[config.mk]
export PLATFORM = ihp-sg13g2
export DESIGN_NAME = seq_scan_ctrl
export DESIGN_NICKNAME = d
export VERILOG_FILES = /design/src/rtl/seq_scan_ctrl.sv
export SDC_FILE = /design/constraint.sdc
export NUM_CORES = 1
export LEC_CHECK = 0
export ABC_AREA = 1
export ABC_CLOCK_PERIOD_IN_PS = 2000
export BUFFER_PORTS_ARGS = -buffer_cell sg13g2_buf_2
export CELL_PAD_IN_SITES_DETAIL_PLACEMENT = 2
export CELL_PAD_IN_SITES_GLOBAL_PLACEMENT = 2
export CORE_MARGIN = 20
export CORE_UTILIZATION = 37
export DETAILED_ROUTE_END_ITERATION = 16
export PLACE_DENSITY_LB_ADDON = 0.1
export RECOVER_POWER = 25
export SLEW_MARGIN = 20
export SYNTH_ARGS = -nofsm -noshare
export SYNTH_HDL_FRONTEND = slang
export SYNTH_SLANG_ARGS = --single-unit
export TNS_END_PERCENT = 1
[constraint.sdc]
create_clock -name clk -period 2 [get_ports clk]
set_input_delay 0.1 -clock clk [delete_from_list [all_inputs] [get_ports clk]]
set_output_delay 0.1 -clock clk [all_outputs]
set_load 0.05 [all_outputs]
[src/rtl/seq_scan_ctrl.sv]
// seq_scan_ctrl: accepts parallel words over valid/ready, shifts each word out MSB-first
// into a programmable pattern matcher and counts matches over a configured number of words.
//
// Ports:
//   clk          rising-edge clock
//   reset        asynchronous active-low reset
//   cfg_pattern  pattern; bit cfg_len-1 is expected first, bit 0 last
//   cfg_len      pattern length in bits (1..PMAX)
//   cfg_overlap  1 = overlapping matches, 0 = non-overlapping
//   cfg_words    number of words in the job
//   start        job request, sampled only while idle
//   busy         job active
//   in_valid     word available
//   in_data      word to scan, MSB first
//   in_ready     controller can accept a word
//   match_pulse  one-cycle pulse per match
//   match_count  saturating match count for the current/last job
//   done         one-cycle pulse at job end
//   err_cfg      one-cycle pulse when a start is rejected
module seq_scan_ctrl #(
  parameter int unsigned DW   = 8,
  parameter int unsigned PMAX = 8,
  parameter int unsigned CW   = 16,
  localparam int unsigned LW  = $clog2(PMAX) + 1
) (
  input  logic            clk,
  input  logic            reset,
  input  logic [PMAX-1:0] cfg_pattern,
  input  logic [LW-1:0]   cfg_len,
  input  logic            cfg_overlap,
  input  logic [CW-1:0]   cfg_words,
  input  logic            start,
  output logic            busy,
  input  logic            in_valid,
  input  logic [DW-1:0]   in_data,
  output logic            in_ready,
  output logic            match_pulse,
  output logic [CW-1:0]   match_count,
  output logic            done,
  output logic            err_cfg
);

  localparam int unsigned BW = (DW > 1) ? $clog2(DW) : 1;

  typedef enum logic [1:0] {StIdle, StLoad, StShift, StFinish} state_e;

  state_e          state_q, state_d;
  logic [PMAX-1:0] pat_q, pat_d;
  logic [LW-1:0]   len_q, len_d;
  logic            ovl_q, ovl_d;
  logic [CW-1:0]   words_q, words_d;
  logic [PMAX-1:0] hist_q, hist_d;
  logic [LW-1:0]   fill_q, fill_d;
  logic [BW-1:0]   bit_q, bit_d;
  logic [DW-1:0]   word_q, word_d;
  logic [CW-1:0]   cnt_q, cnt_d;
  logic            pulse_q, pulse_d;
  logic            done_q, done_d;
  logic            err_q, err_d;

  logic            cfg_ok;
  logic            shift_bit;
  logic [PMAX-1:0] hist_shift;
  logic [PMAX-1:0] len_mask;
  logic [LW-1:0]   fill_inc;
  logic            is_match;

  assign cfg_ok = (cfg_len != '0) && (32'(cfg_len) <= PMAX) && (cfg_words != '0);

  // Matcher datapath: history after this cycle's shift, compared over the low len_q bits.
  always_comb begin
    shift_bit  = word_q[bit_q];
    hist_shift = hist_q << 1;
    hist_shift[0] = shift_bit;
    for (int unsigned i = 0; i < PMAX; i++) begin
      len_mask[i] = (i < 32'(len_q));
    end
    fill_inc = fill_q + LW'(1);
    is_match = (fill_inc >= len_q) && (((hist_shift ^ pat_q) & len_mask) == '0);
  end

  always_comb begin
    state_d = state_q;
    pat_d   = pat_q;
    len_d   = len_q;
    ovl_d   = ovl_q;
    words_d = words_q;
    hist_d  = hist_q;
    fill_d  = fill_q;
    bit_d   = bit_q;
    word_d  = word_q;
    cnt_d   = cnt_q;
    pulse_d = 1'b0;
    done_d  = 1'b0;
    err_d   = 1'b0;

    unique case (state_q)
      StIdle: begin
        if (start) begin
          if (!cfg_ok) begin
            err_d = 1'b1;
          end else begin
            pat_d   = cfg_pattern;
            len_d   = cfg_len;
            ovl_d   = cfg_overlap;
            words_d = cfg_words;
            hist_d  = '0;
            fill_d  = '0;
            cnt_d   = '0;
            state_d = StLoad;
          end
        end
      end
      StLoad: begin
        if (in_valid) begin
          word_d  = in_data;
          bit_d   = BW'(DW - 1);
          state_d = StShift;
        end
      end
      StShift: begin
        hist_d = hist_shift;
        fill_d = (fill_inc >= len_q) ? len_q : fill_inc;
        if (is_match) begin
          pulse_d = 1'b1;
          if (cnt_q != '1) cnt_d = cnt_q + CW'(1);
          // Non-overlapping: the next match must be built from entirely fresh bits.
          if (!ovl_q) fill_d = '0;
        end
        if (bit_q == '0) begin
          words_d = words_q - CW'(1);
          if (words_q == CW'(1)) begin
            done_d  = 1'b1;
            state_d = StFinish;
          end else begin
            state_d = StLoad;
          end
        end else begin
          bit_d = bit_q - BW'(1);
        end
      end
      StFinish: begin
        state_d = StIdle;
      end
      default: begin
        state_d = StIdle;
      end
    endcase
  end

  always_ff @(posedge clk or negedge reset) begin
    if (!reset) begin
      state_q <= StIdle;
      pat_q   <= '0;
      len_q   <= '0;
      ovl_q   <= 1'b0;
      words_q <= '0;
      hist_q  <= '0;
      fill_q  <= '0;
      bit_q   <= '0;
      word_q  <= '0;
      cnt_q   <= '0;
      pulse_q <= 1'b0;
      done_q  <= 1'b0;
      err_q   <= 1'b0;
    end else begin
      state_q <= state_d;
      pat_q   <= pat_d;
      len_q   <= len_d;
      ovl_q   <= ovl_d;
      words_q <= words_d;
      hist_q  <= hist_d;
      fill_q  <= fill_d;
      bit_q   <= bit_d;
      word_q  <= word_d;
      cnt_q   <= cnt_d;
      pulse_q <= pulse_d;
      done_q  <= done_d;
      err_q   <= err_d;
    end
  end

  assign busy        = (state_q != StIdle);
  assign in_ready    = (state_q == StLoad);
  assign match_pulse = pulse_q;
  assign match_count = cnt_q;
  assign done        = done_q;
  assign err_cfg     = err_q;

endmodule
==> metrics list, run 1 <==
- CP startpoint: match_count[0]$_DFFE_PN0P_
- Average cell area after synthesis: around 15 um2
* Average wire per cell in the routed design: approximately 28 um
- Max Fanout on Critical Path: 5
- For this floorplan the total number of well-tap instances is 0.
- The number of max-fanout violations in the final report came to 1.
- Vias: around 3700
- Among cell families on the critical path, the largest total delay comes from simple AND/OR/NAND/NOR gates.
- The worst hold path passes through 3 cells.
- Area of the mapped netlist: 7040 um2
- Following the worst setup path forward leads to its endpoint at match_count[11]$_DFFE_PN0P_.
- Aggregate global-route resource usage: 0.0748
* Pwr/cell area: between 600 and 700 nW/um2
- In the routed layout, each cell is associated on average with a via count of between 5 and 6.
- Counting the fill cells in the layout gives 1234.
* Total of flip-flops plus latches after synthesis: 72
- Data on the critical path is required at its endpoint by ~2.2 ns.
- The min-delay analysis places its worst path in the category in2reg.
- The worst register-to-register path ends at match_count[11]$_DFFE_PN0P_.
* Buffers and inverters on the worst path: 2
- Data on the critical path arrives at its endpoint at roughly 2.1 ns.
- The tool flagged a number of max-cap violations equal to 0.
- Worst IR drop on VDD: roughly 0.0078 V
* Number of nets in the layout: around 650
- Entering global routing, the biggest net connects 17 pins.
* Register area share after synthesis: 0.501
- The die covers approximately 32000 um2.
- In this run the deepest clock path goes through 2 buffers.
- STA classifies the critical path startpoint as a flop.
- YS warnings: 1
- The largest individual stage delay along the critical path comes from the cell dfrbpq_1.
* Synth Flop Type: dfrbpq_1
- Leakage: approximately 620 nW
- When the netlist entered floorplanning its net count stood at around 510.
- In this run the tool buffered the top-level ports with 61 buffer cells.
- Number of standard cells in the layout, taps in and fillers out: about 620
- Crit-path max cell delay: roughly 0.23 ns
* Drt initial violations: 151
- WL final: between 15 and 20 mm
* Post-synth top area share: 0.501
- The critical path goes through nand2_2 > nor3_2 > nand4_1 > buf_2 > nor3_2 > nand4_1 > nor3_2 > nand3_1 > nand2_1 > nand2_2 > nand2_2 > buf_2 > nand2_2 > nand2_1.
- Setup violations remaining at the end of the flow were counted as 0.
- R2R setup slack: ~0.1 ns
- Detail Route Metal4 WL: 175 um
- After detailed routing, the Metal3 layer carries 7.42 mm of wire.
* CTS sink cnt: 72
* Time the worst path needs with I/O delays and setup: 1.90 ns
- Antenna violation net count after detailed routing: 0
- Wire length on Metal2: ~9.6 mm
- The number of global-route vias before repair is about 4100.
* TritonCTS buffer count: 17
- Cell Count Post-Placement: approximately 560
- Counting buffers and inverters, the worst setup path is 14 cells deep.
* DRC errors left: 0
- Die outline height: ~180 um
* Cell taking the most area after synthesis: dfrbpq_1
- In the final layout, the share of cells above drive strength 1 is 0.161.
- The tree is rooted in a buf_4.
* RSZ-0062 raised after global routing: yes
- Worst-margin pin slew: ~0.56 ns
* Global-route wire length before repair: 26.9 mm
- In this run the tightest slew margin relative to its limit is 0.775.
- dfrbpq_1 is the most common cell in the netlist.
- TritonCTS built the clock tree.
- The flow ran to the end, but the final reports show violations.
* Violations in the final reports: max-fanout violations
- Beginning of the worst register-to-register path: match_count[0]$_DFFE_PN0P_
* Core Rows: 35
- Max-slew violation count: 0
- Hold Fails Final Rpt: 0
- Biggest area contributors in the synthesized netlist: dfrbpq_1, o21ai_1, nand2_1
- Most used cell, CP: nand2_2
* Number of distinct library cells after synthesis: 24
* Share of the clock period used by the worst path: 0.950
* Final core utilization: 0.477
- The highest layer touched by signal routing is Metal4.
* Type of the worst setup path: reg2reg
- After clock tree synthesis, the clock-pin slew on the worst setup and hold paths is 0.03 ns.
* Remaining Overflow, GRT: 0
- Placeable Area: about 18000 um2
* Antenna violations before repair: 0
- Pin placement for this block handled 62 I/O pins.
- Fmax: about 0.53 GHz
- Storage element area: between 3000 and 4000 um2
- For the worst flop-to-flop path, the logic depth is 14.
- Synthesis produced around 470 cells.
* Hpwl dp: 12.8 mm
- The later pin in the worst-skew pair is clocked with a latency of about 0.34 ns.
- Starting density of the core: 0.386
* Die W: approximately 180 um
- Counting instances in the post-synthesis netlist gives the leading cell types as dfrbpq_1, nand2_1, nor2_1.
* Layout overhead on the synthesized area: 23.6%
* H-Tree Depth: 4
- Weighted congestion at the end of routability-driven global placement: roughly 0.50
* Iteration count of the initial detailed-routing pass: 4
* Antenna Cells: 0
* Max Clock Skew: roughly 0.0055 ns
- Sort of element at the end of the critical path: flop
* Footprint of the multi-input gates: 3110 um2
-- worst reg2reg max path: stages (launching register included) --
cell	delay, ns
dfrbpq_1	0.23
nand2_2	0.09
nor3_2	0.13
nand4_1	0.13
buf_2	0.12
nor3_2	0.12
nand4_1	0.18
nor3_2	0.16
nand3_1	0.12
nand2_1	0.07
nand2_2	0.09
nand2_2	0.09
buf_2	0.14
nand2_2	0.06
nand2_1	0.04
-- stage by stage --
step	instance area [um2]	setup TNS [ns]	hold slack, ns	worst slack [ns]	power (mW)
floorplan	7040	0	0.182	0.152	3.87
detailed placement	7740	0	0.277	0.0692	4.40
finish	8700	0	0.0116	0.100	5.49
global placement	7740	0	0.273	0.218	4.31
CTS	8630	0	0.00199	0.0470	5.50
global route	8700	-0.360	0.00363	-0.0456	5.82
-- report_power, final --
part           switching [mW]  internal, mW
Sequential              0.236          2.60
Combinational            1.01         0.603
Clock                   0.424         0.615
Total                    1.67          3.82
-- placed cells by master, fill, tap and decap left out, drive strengths merged --
cell / count
nand3: 21
xnor2: 8
and2: 4
inv: 59
dlygate4sd3: 28
o21ai: 56
nor3: 25
a221oi: 1
nor2b: 2
a21oi: 25
xor2: 4
nand2: 81
buf: 124
dfrbpq: 72
a22oi: 6
nor4: 9
a21o: 8
nand2b: 5
nand4: 6
mux2: 13
nor2: 59
-- timing repair --
item                                    CTS  global route
gates resized for setup                   0             3
setup buffers                             0             8
hold buffers                             28             0
endpoints found under the setup margin    0            18
endpoints found under the hold margin    28             0
-- area by class of cell --
cell class | instances | area share
Inverter | 51 | 0.0319
Timing Repair Buffer | 135 | 0.156
Sequential cell | 72 | 0.405
Multi-Input combinational cell | 333 | 0.357
Clock inverter | 8 | 0.00500
Clock buffer | 17 | 0.0450
-- how the worst min path moves through the flow --
| stage | from | endpoint | slack, ns |
|---|---|---|---|
| 2_1_floorplan | in_valid | state_q[0]$_DFFE_PN0P_ | 0.18 |
| 3_3_place_gp | hist_q[2]$_DFFE_PN0P_ | hist_q[3]$_DFFE_PN0P_ | 0.27 |
| 3_5_place_dp | in_valid | state_q[0]$_DFFE_PN0P_ | 0.28 |
| 4_1_cts | cfg_words[15] | words_q[15]$_DFFE_PN0P_ | 0.002 |
| 5_1_grt | cfg_words[2] | words_q[2]$_DFFE_PN0P_ | 0.004 |
| 6_report | cfg_words[3] | words_q[3]$_DFFE_PN0P_ | 0.01 |
-- cells by family after synthesis --
group | Yosys count | share of synthesized area
DFF | 72 | 0.501
buffers and inverters | 68 | 0.0598
and+or+nand+nor | 212 | 0.251
AOI/OAI and AO/OA | 96 | 0.130
muxes | 13 | 0.0335
xor gates and xnor gates | 12 | 0.0247
-- layer usage --
| metal | track usage | vias up |
|---|---|---|
| Metal5 | 0 | - |
| Metal4 | 0 | 0 |
| Metal3 | 0.115 | 30 |
| Metal2 | 0.194 | 1715 |
| Metal1 | - | 1912 |
-- flip-flops by register name, indices dropped and copies added (netlist names), 3 cells and up --
signal       cells
len_q            4
words_q         16
pat_q            8
bit_q            3
hist_q           7
fill_q           4
match_count     16
word_q           8
Note: power is estimated with default switching activity, not from simulation.
==> inputs of run 2 (changes only) <==
--- a/config.mk
+++ b/config.mk
@@ -6,13 +6,13 @@
 export NUM_CORES = 1
 export LEC_CHECK = 0
 export ABC_AREA = 1
-export ABC_CLOCK_PERIOD_IN_PS = 2000
-export BUFFER_PORTS_ARGS = -buffer_cell sg13g2_buf_2
+export ABC_CLOCK_PERIOD_IN_PS = 1500
 export CELL_PAD_IN_SITES_DETAIL_PLACEMENT = 2
 export CELL_PAD_IN_SITES_GLOBAL_PLACEMENT = 2
 export CORE_MARGIN = 20
-export CORE_UTILIZATION = 37
+export CORE_UTILIZATION = 36
 export DETAILED_ROUTE_END_ITERATION = 16
+export DONT_BUFFER_PORTS = 1
 export PLACE_DENSITY_LB_ADDON = 0.1
 export RECOVER_POWER = 25
 export SLEW_MARGIN = 20
==> constraint.sdc (replaced) <==
create_clock -name clk -period 1.5 [get_ports clk]
set_input_delay 0.075 -clock clk [delete_from_list [all_inputs] [get_ports clk]]
set_output_delay 0.075 -clock clk [all_outputs]
set_load 0.05 [all_outputs]
==> metrics list, run 2 (synthesis gave the netlist of run 1 again) <==
- Static timing analysis puts the maximum clock frequency at ~0.62 GHz.
- In the post-route analysis, the smallest setup slack over all paths is -0.115 ns.
* Type of the worst setup path: reg2reg
* Hold_ws: 0.0150 ns
- At the end of routability-driven placement, the weighted congestion stood at slightly above 0.5.
- CTS sink cnt: 72
- Maximum number of pins on one net before global-route repair: 73
- Global-route wire length before repair: about 26 mm
- Number of fill cells in the layout: around 1200
- Vias: 3541
- The count of final max-slew check failures came to 0.
* Fraction of layout cells with a size suffix above 1: 0.113
- For the pin with the worst max-slew slack, the measured transition is 0.784 ns.
- After detailed placement, the design holds a cell count of roughly 530.
* Top library cells by usage in the layout, fill and taps aside: buf_1, dfrbpq_1, inv_1, nand2_1, o21ai_1
* Iteration count of the initial detailed-routing pass: 4
- OpenSTA, run right after detailed placement, puts the worst setup slack at -0.119 ns.
- For this configuration, the core starts out at a cell density of 0.370.
- Top metal layer carrying routed signals: Metal4
- The floorplan step defined a die boundary enclosing about 32000 um2.
* Number of standard cells in the layout, taps in and fillers out: roughly 600
- Share of the clock period used by the worst path: 1.08
* Core Rows: 36
- CTS max path bufs: 2
- The die is around 180 um tall.
* Placeable Area: between 15000 and 20000 um2
* Footprint of the multi-input gates: 3180 um2
- After detailed routing, the number of remaining DRC violations is 0.
* Violations in the final reports: max-fanout violations, negative setup slack
* Sort of element at the end of the critical path: flop
- In the detailed route, the total length drawn on Metal4 is roughly 150 um.
- Antenna Cells: 0
- The detail route stage leaves a number of antenna-violating nets equal to 0.
* Post-DR vias/cell: slightly below 6
- Summed over all nets, the half-perimeter wirelength after detailed placement is roughly 12 mm.
* Final setup violation count: 16
- After clock tree synthesis, the clock-pin slew on the worst setup and hold paths is roughly 0.030 ns.
* Die W: approximately 180 um
* TritonCTS buffer count: 17
* Worst slew margin relative to its limit: 0.687
* Crit path arrival time: 1.79 ns
* Most common cell after layout, fill and taps aside: buf_1
* Time the worst path needs with I/O delays and setup: 1.61 ns
- Hold Fails Final Rpt: 0
* Metal3 routed WL: roughly 7.3 mm
- Number of nets in the layout: about 640
- Worst EP required: around 1.7 ns
- Worst setup SP type: flop
- In this run, the number of DRC markers left after iteration 0 of detailed routing was 116.
* Path class of the lowest-slack min-delay path: in2reg
- The clock tree synthesis step divided the H-tree into 4 levels.
- Max-cap violations in this run came to 0.
- The number of antenna violations at the first check in global routing was 0.
- Top Ports: 62
- Total power of the final layout: ~8.5 mW
* Max Fanout on Critical Path: 6
- Worst IR drop on VDD: 0.0176 V
- After detailed routing, the average wire length per cell comes to roughly 28 um.
- Layout overhead on the synthesized area: 30.0%
* Storage element area: 3530 um2
- After detailed routing, the wire length on Metal2 is roughly 9.5 mm.
- Clock root buffer: buf_8
* Max Clock Skew: 0.0101 ns
- Clock latency on the worst-skew pair: around 0.30 ns
- Dividing total power by cell area gives a power density of about 930 nW/um2.
- WL final: 17.0 mm
* Remaining Overflow, GRT: 0
* Quantity of I/O buffers inserted on ports: 0
- Across the placement rows, the number of tap cells is 0.
- Aggregate global-route resource usage: 0.0732
* CTS tree: done
- Status: complete, but fails checks
* Number of max-fanout violations in the final report: 3
- Leakage: roughly 660 nW
* RSZ-0062 raised after global routing: yes
- Via count of the first global-routing pass: roughly 4000
==> run 2: cell count changes in the layout (fill, tap and decap cells not counted), moves of 11 or more <==
cell	before	now
buf_2	63	7
buf_16	0	16
nand2_1	68	57
dlygate4sd3_1	28	40
buf_1	43	76
nand2_2	13	24
buf_8	16	4
==> run 2: final timing paths <==
path	endpoint	cells past startpoint	from	slack, ns
setup / recovery	match_count[1]$_DFFE_PN0P_	13	match_count[0]$_DFFE_PN0P_	-0.11
hold / removal	words_q[14]$_DFFE_PN0P_	3	cfg_words[14]	0.02
setup reg to reg	match_count[1]$_DFFE_PN0P_	13	match_count[0]$_DFFE_PN0P_	-0.11
hold reg to reg	ovl_q$_DFFE_PN0P_	2	ovl_q$_DFFE_PN0P_	0.30
max in group asynchronous	pat_q[6]$_DFFE_PN0P_	2	reset	0.43
min in group asynchronous	words_q[12]$_DFFE_PN0P_	1	reset	0.66
==> run 2: timing repair <==
| action | CTS | global route |
|---|---|---|
| endpoints found under the setup margin | 19 | 34 |
| hold endpoints to repair | 111 | 55 |
| setup buffers | 2 | 1 |
| pin swaps | 2 | 4 |
| resized for setup | 6 | 15 |
| hold buffers | 38 | 3 |
==> run 2: area by class of cell <==
class                           instances  area share
Timing Repair Buffer                  121       0.144
Clock inverter                          8     0.00476
Sequential cell                        72       0.386
Clock buffer                           24      0.0874
Multi-Input combinational cell        333       0.347
Inverter                               51      0.0305
==> run 2: per-stage QoR <==
step            util  TNS, ns  area, um2
4_1_cts        0.476    -1.17       9040
5_1_grt        0.481    -4.55       9150
6_report       0.481    -1.64       9150
2_1_floorplan      -    -3.44       7050
3_5_place_dp   0.396    -1.72       7530
3_3_place_gp   0.396  -0.0571       7530
==> run 2: worst max-delay path, cell delays in order (launching register included) <==
cell,delay [ns]
dfrbpq_2,0.19
nand2_2,0.06
nor3_2,0.09
nand4_1,0.16
nor3_2,0.13
nand4_1,0.20
nor3_2,0.12
nand3_1,0.13
nand2_2,0.06
nand2_2,0.07
nand2_2,0.09
buf_8,0.10
nand2_1,0.05
nand2_1,0.04
==> run 2: layer usage <==
layer	track usage	vias up
Metal5	0	-
Metal4	0	0
Metal3	0.114	29
Metal2	0.187	1616
Metal1	-	1896
==> run 2: report_power, final <==
group | switching, mW | total (mW) | internal (mW)
Clock | 0.728 | 2.39 | 1.66
Sequential | 0.310 | 3.79 | 3.48
Combinational | 1.36 | 2.30 | 0.943
Total | 2.39 | 8.48 | 6.09
==> inputs of run 3 (changes only) <==
--- a/config.mk
+++ b/config.mk
@@ -6,11 +6,11 @@
 export NUM_CORES = 1
 export LEC_CHECK = 0
 export ABC_AREA = 1
-export ABC_CLOCK_PERIOD_IN_PS = 1500
+export ABC_CLOCK_PERIOD_IN_PS = 2000
 export CELL_PAD_IN_SITES_DETAIL_PLACEMENT = 2
 export CELL_PAD_IN_SITES_GLOBAL_PLACEMENT = 2
 export CORE_MARGIN = 20
-export CORE_UTILIZATION = 36
+export CORE_UTILIZATION = 43
 export DETAILED_ROUTE_END_ITERATION = 16
 export DONT_BUFFER_PORTS = 1
 export PLACE_DENSITY_LB_ADDON = 0.1
==> constraint.sdc (replaced) <==
create_clock -name clk -period 2 [get_ports clk]
set_input_delay 0.1 -clock clk [delete_from_list [all_inputs] [get_ports clk]]
set_output_delay 0.1 -clock clk [all_outputs]
set_load 0.05 [all_outputs]
==> metrics list, run 3 (synthesis gave the netlist of run 1 again) <==
* Time the worst path needs with I/O delays and setup: between 1.5 and 2 ns
* Footprint of the multi-input gates: roughly 3100 um2
- Maximum number of pins on one net before global-route repair: 73
- On the final layout, the worst hold slack is between 0.02 and 0.03 ns.
- The area growth from synthesis to layout is 17.4%.
- The critical path goes through nand2_1 > nor2_1 > xnor2_1 > nand2_1 > nand3_1 > o21ai_1 > nor2_1 > and2_1 > nand2_1 > nand2_2 > buf_1 > nand3_1 > nand2_1.
- After detailed routing, the average wire length per cell comes to 30.0 um.
- STA puts the critical path data required time at ~2.2 ns.
- Worst IR drop on VDD: between 0.007 and 0.008 V
- The die covers around 28000 um2.
- Vias: 3540
- Worst-margin pin slew: approximately 1.0 ns
- Setup repair after global routing could not meet its margin everywhere.
* Antenna violations before repair: 0
- Die W: 168 um
- The clock arrives with 0.00713 ns of skew.
* Most common cell after layout, fill and taps aside: dfrbpq_1
- The number of global-route vias before repair is between 3000 and 4000.
- The worst setup path is of the reg2reg kind.
* Leakage: approximately 510 nW
- Using the TritonRoute via totals, the vias-per-cell ratio works out to 6.34.
- Row generation in the floorplan step produced 33 rows.
- In this run the most critical hold path is launched from start.
- Total power of the final layout: ~5.4 mW
- After routing the design area is around 8300 um2.
* WL final: 16.7 mm
- Buffers added to address setup during post-CTS repair amount to 0.
- The HPWL after detailed placement is approximately 11 mm.
- Setup violations remaining at the end of the flow were counted as 0.
* Quantity of I/O buffers inserted on ports: 0
* Max-Cap Viols: 0
* Storage element area: between 3000 and 4000 um2
- Most used cell, CP: nand2_1
- CTS sink cnt: 72
- Clock latency on the worst-skew pair: around 0.33 ns
- The worst register-to-register path begins at fill_q[0]$_DFFE_PN0P_.
* Iteration count of the initial detailed-routing pass: 4
- The tightest min-delay check is of the in2reg type.
- Pwr/cell area: 659 nW/um2
- Top library cells by usage in the layout, fill and taps aside: dfrbpq_1, nand2_1, inv_1, nor2_1, o21ai_1
- Antenna Cells: 0
- Before CTS, the worst setup slack after placement is ~0.14 ns.
- Remaining Overflow, GRT: 0
* Aggregate global-route resource usage: 0.0801
* Slack of the critical path: between 0.15 and 0.2 ns
- CTS tree: done
* Weighted congestion at the end of routability-driven global placement: ~0.52
* Drt initial violations: approximately 150
- The initial utilization of the core area, before any placement, comes to 0.442.
- Max Fanout on Critical Path: 8
* Number of fill cells in the layout: a little over 1000
* Fmax: 0.552 GHz
- Fraction of layout cells with a size suffix above 1: 0.0681
- The checks that failed: max-fanout violations.
* DRC errors left: 0
- Placement-stage cell area: a little over 7000 um2
* CP startpoint: fill_q[0]$_DFFE_PN0P_
* Clock-pin transition on the worst setup and hold timing paths: 0.03 ns
- H-Tree Depth: 4
- CTS max path bufs: 2
* Antenna violation net count after detailed routing: 0
- The die is between 150 and 200 um tall.
- Status: complete, but fails checks
- Share of the clock period used by the worst path: 0.906
* Global-route wire length before repair: 25.8 mm
* Final core utilization: 0.519
- In the final design database the tool counted ~590 nets.
- The number of max-fanout violations in the final report came to 2.
* CP max stage cell: dfrbpq_1
* Hold Fails Final Rpt: 0
- Crit path arrival time: 2.02 ns
* Worst slew margin relative to its limit: 0.596
* TritonCTS buffer count: 17
- The worst setup path is captured at a flop.
- CTS placed an instance of buf_4 at the clock tree root.
* Crit-path max cell delay: around 0.2 ns
- For this floorplan the total number of well-tap instances is 0.
* Max-slew violation count: 0
- Top Ports: 62
- The floorplan step defined a core boundary enclosing roughly 16000 um2.
* Worst setup SP type: flop
-- run 3: cell count changes in the layout (fill, tap and decap cells not counted), moves of 3 or more --
cell | before | now
nor2_1 | 55 | 58
dfrbpq_2 | 4 | 0
nor2_2 | 4 | 1
buf_2 | 7 | 2
dfrbpq_1 | 68 | 72
nand2_2 | 24 | 13
buf_1 | 76 | 35
nand2_1 | 57 | 68
buf_8 | 4 | 16
buf_16 | 16 | 0
-- run 3: path summary, 6_finish.rpt --
check                                               to  slack, ns  cells after the start
max                        match_count[15]$_DFFE_PN0P_       0.19                     13
min                              hist_q[6]$_DFFE_PN0P_       0.03                      3
max reg2reg                match_count[15]$_DFFE_PN0P_       0.19                     13
min reg2reg                      word_q[2]$_DFFE_PN0P_       0.30                      2
max in group asynchronous       words_q[0]$_DFFE_PN0P_       1.10                      1
min in group asynchronous        word_q[4]$_DFFE_PN0P_       0.84                      1
-- run 3: metal layers --
metal / vias up / routed length [um] / part of all wire / GRT usage
Metal1: 1793 / - / - / -
Metal2: 1694 / 9500 / 0.57 / 0.214
Metal3: 51 / 6960 / 0.42 / 0.118
Metal4: 2 / 267 / 0.016 / 0
Metal5: - / 19 / 0.0011 / 0
-- run 3: critical path, delay by kind of cell, from the launching register on --
kind	cells	cell delay (ns)
AO/OA/AOI/OAI	1	0.20
XOR/XNOR	1	0.15
buffers and inverters	1	0.19
flip-flops	1	0.20
AND/OR/NAND/NOR	10	0.93
-- run 3: stage by stage --
stage | TNS [ns] | cells
after floorplan | 0 | 473
after global placement | 0 | 493
after detailed placement | 0 | 493
after CTS | 0 | 557
after global routing | -0.160 | 558
final | 0 | 558
-- run 3: power breakdown --
part           total [mW]  internal [mW]  switching [mW]
combinational        1.55          0.555           0.996
clock                1.05          0.614           0.437
sequential           2.85           2.61           0.240
-- run 3: timing repair --
action                     CTS  global route
gates resized for setup      0             4
hold endpoints to repair   111            72
hold buffers                39             1
setup endpoints to repair    0            18
-- run 3: area by class of cell --
| cell class | instances | share of cell area |
|---|---|---|
| clock buffer | 17 | 0.0474 |
| sequential | 72 | 0.427 |
| multi-input combinational | 333 | 0.375 |
| clock inverter | 8 | 0.00527 |
| inverter | 51 | 0.0336 |
| timing repair buffer | 77 | 0.112 |
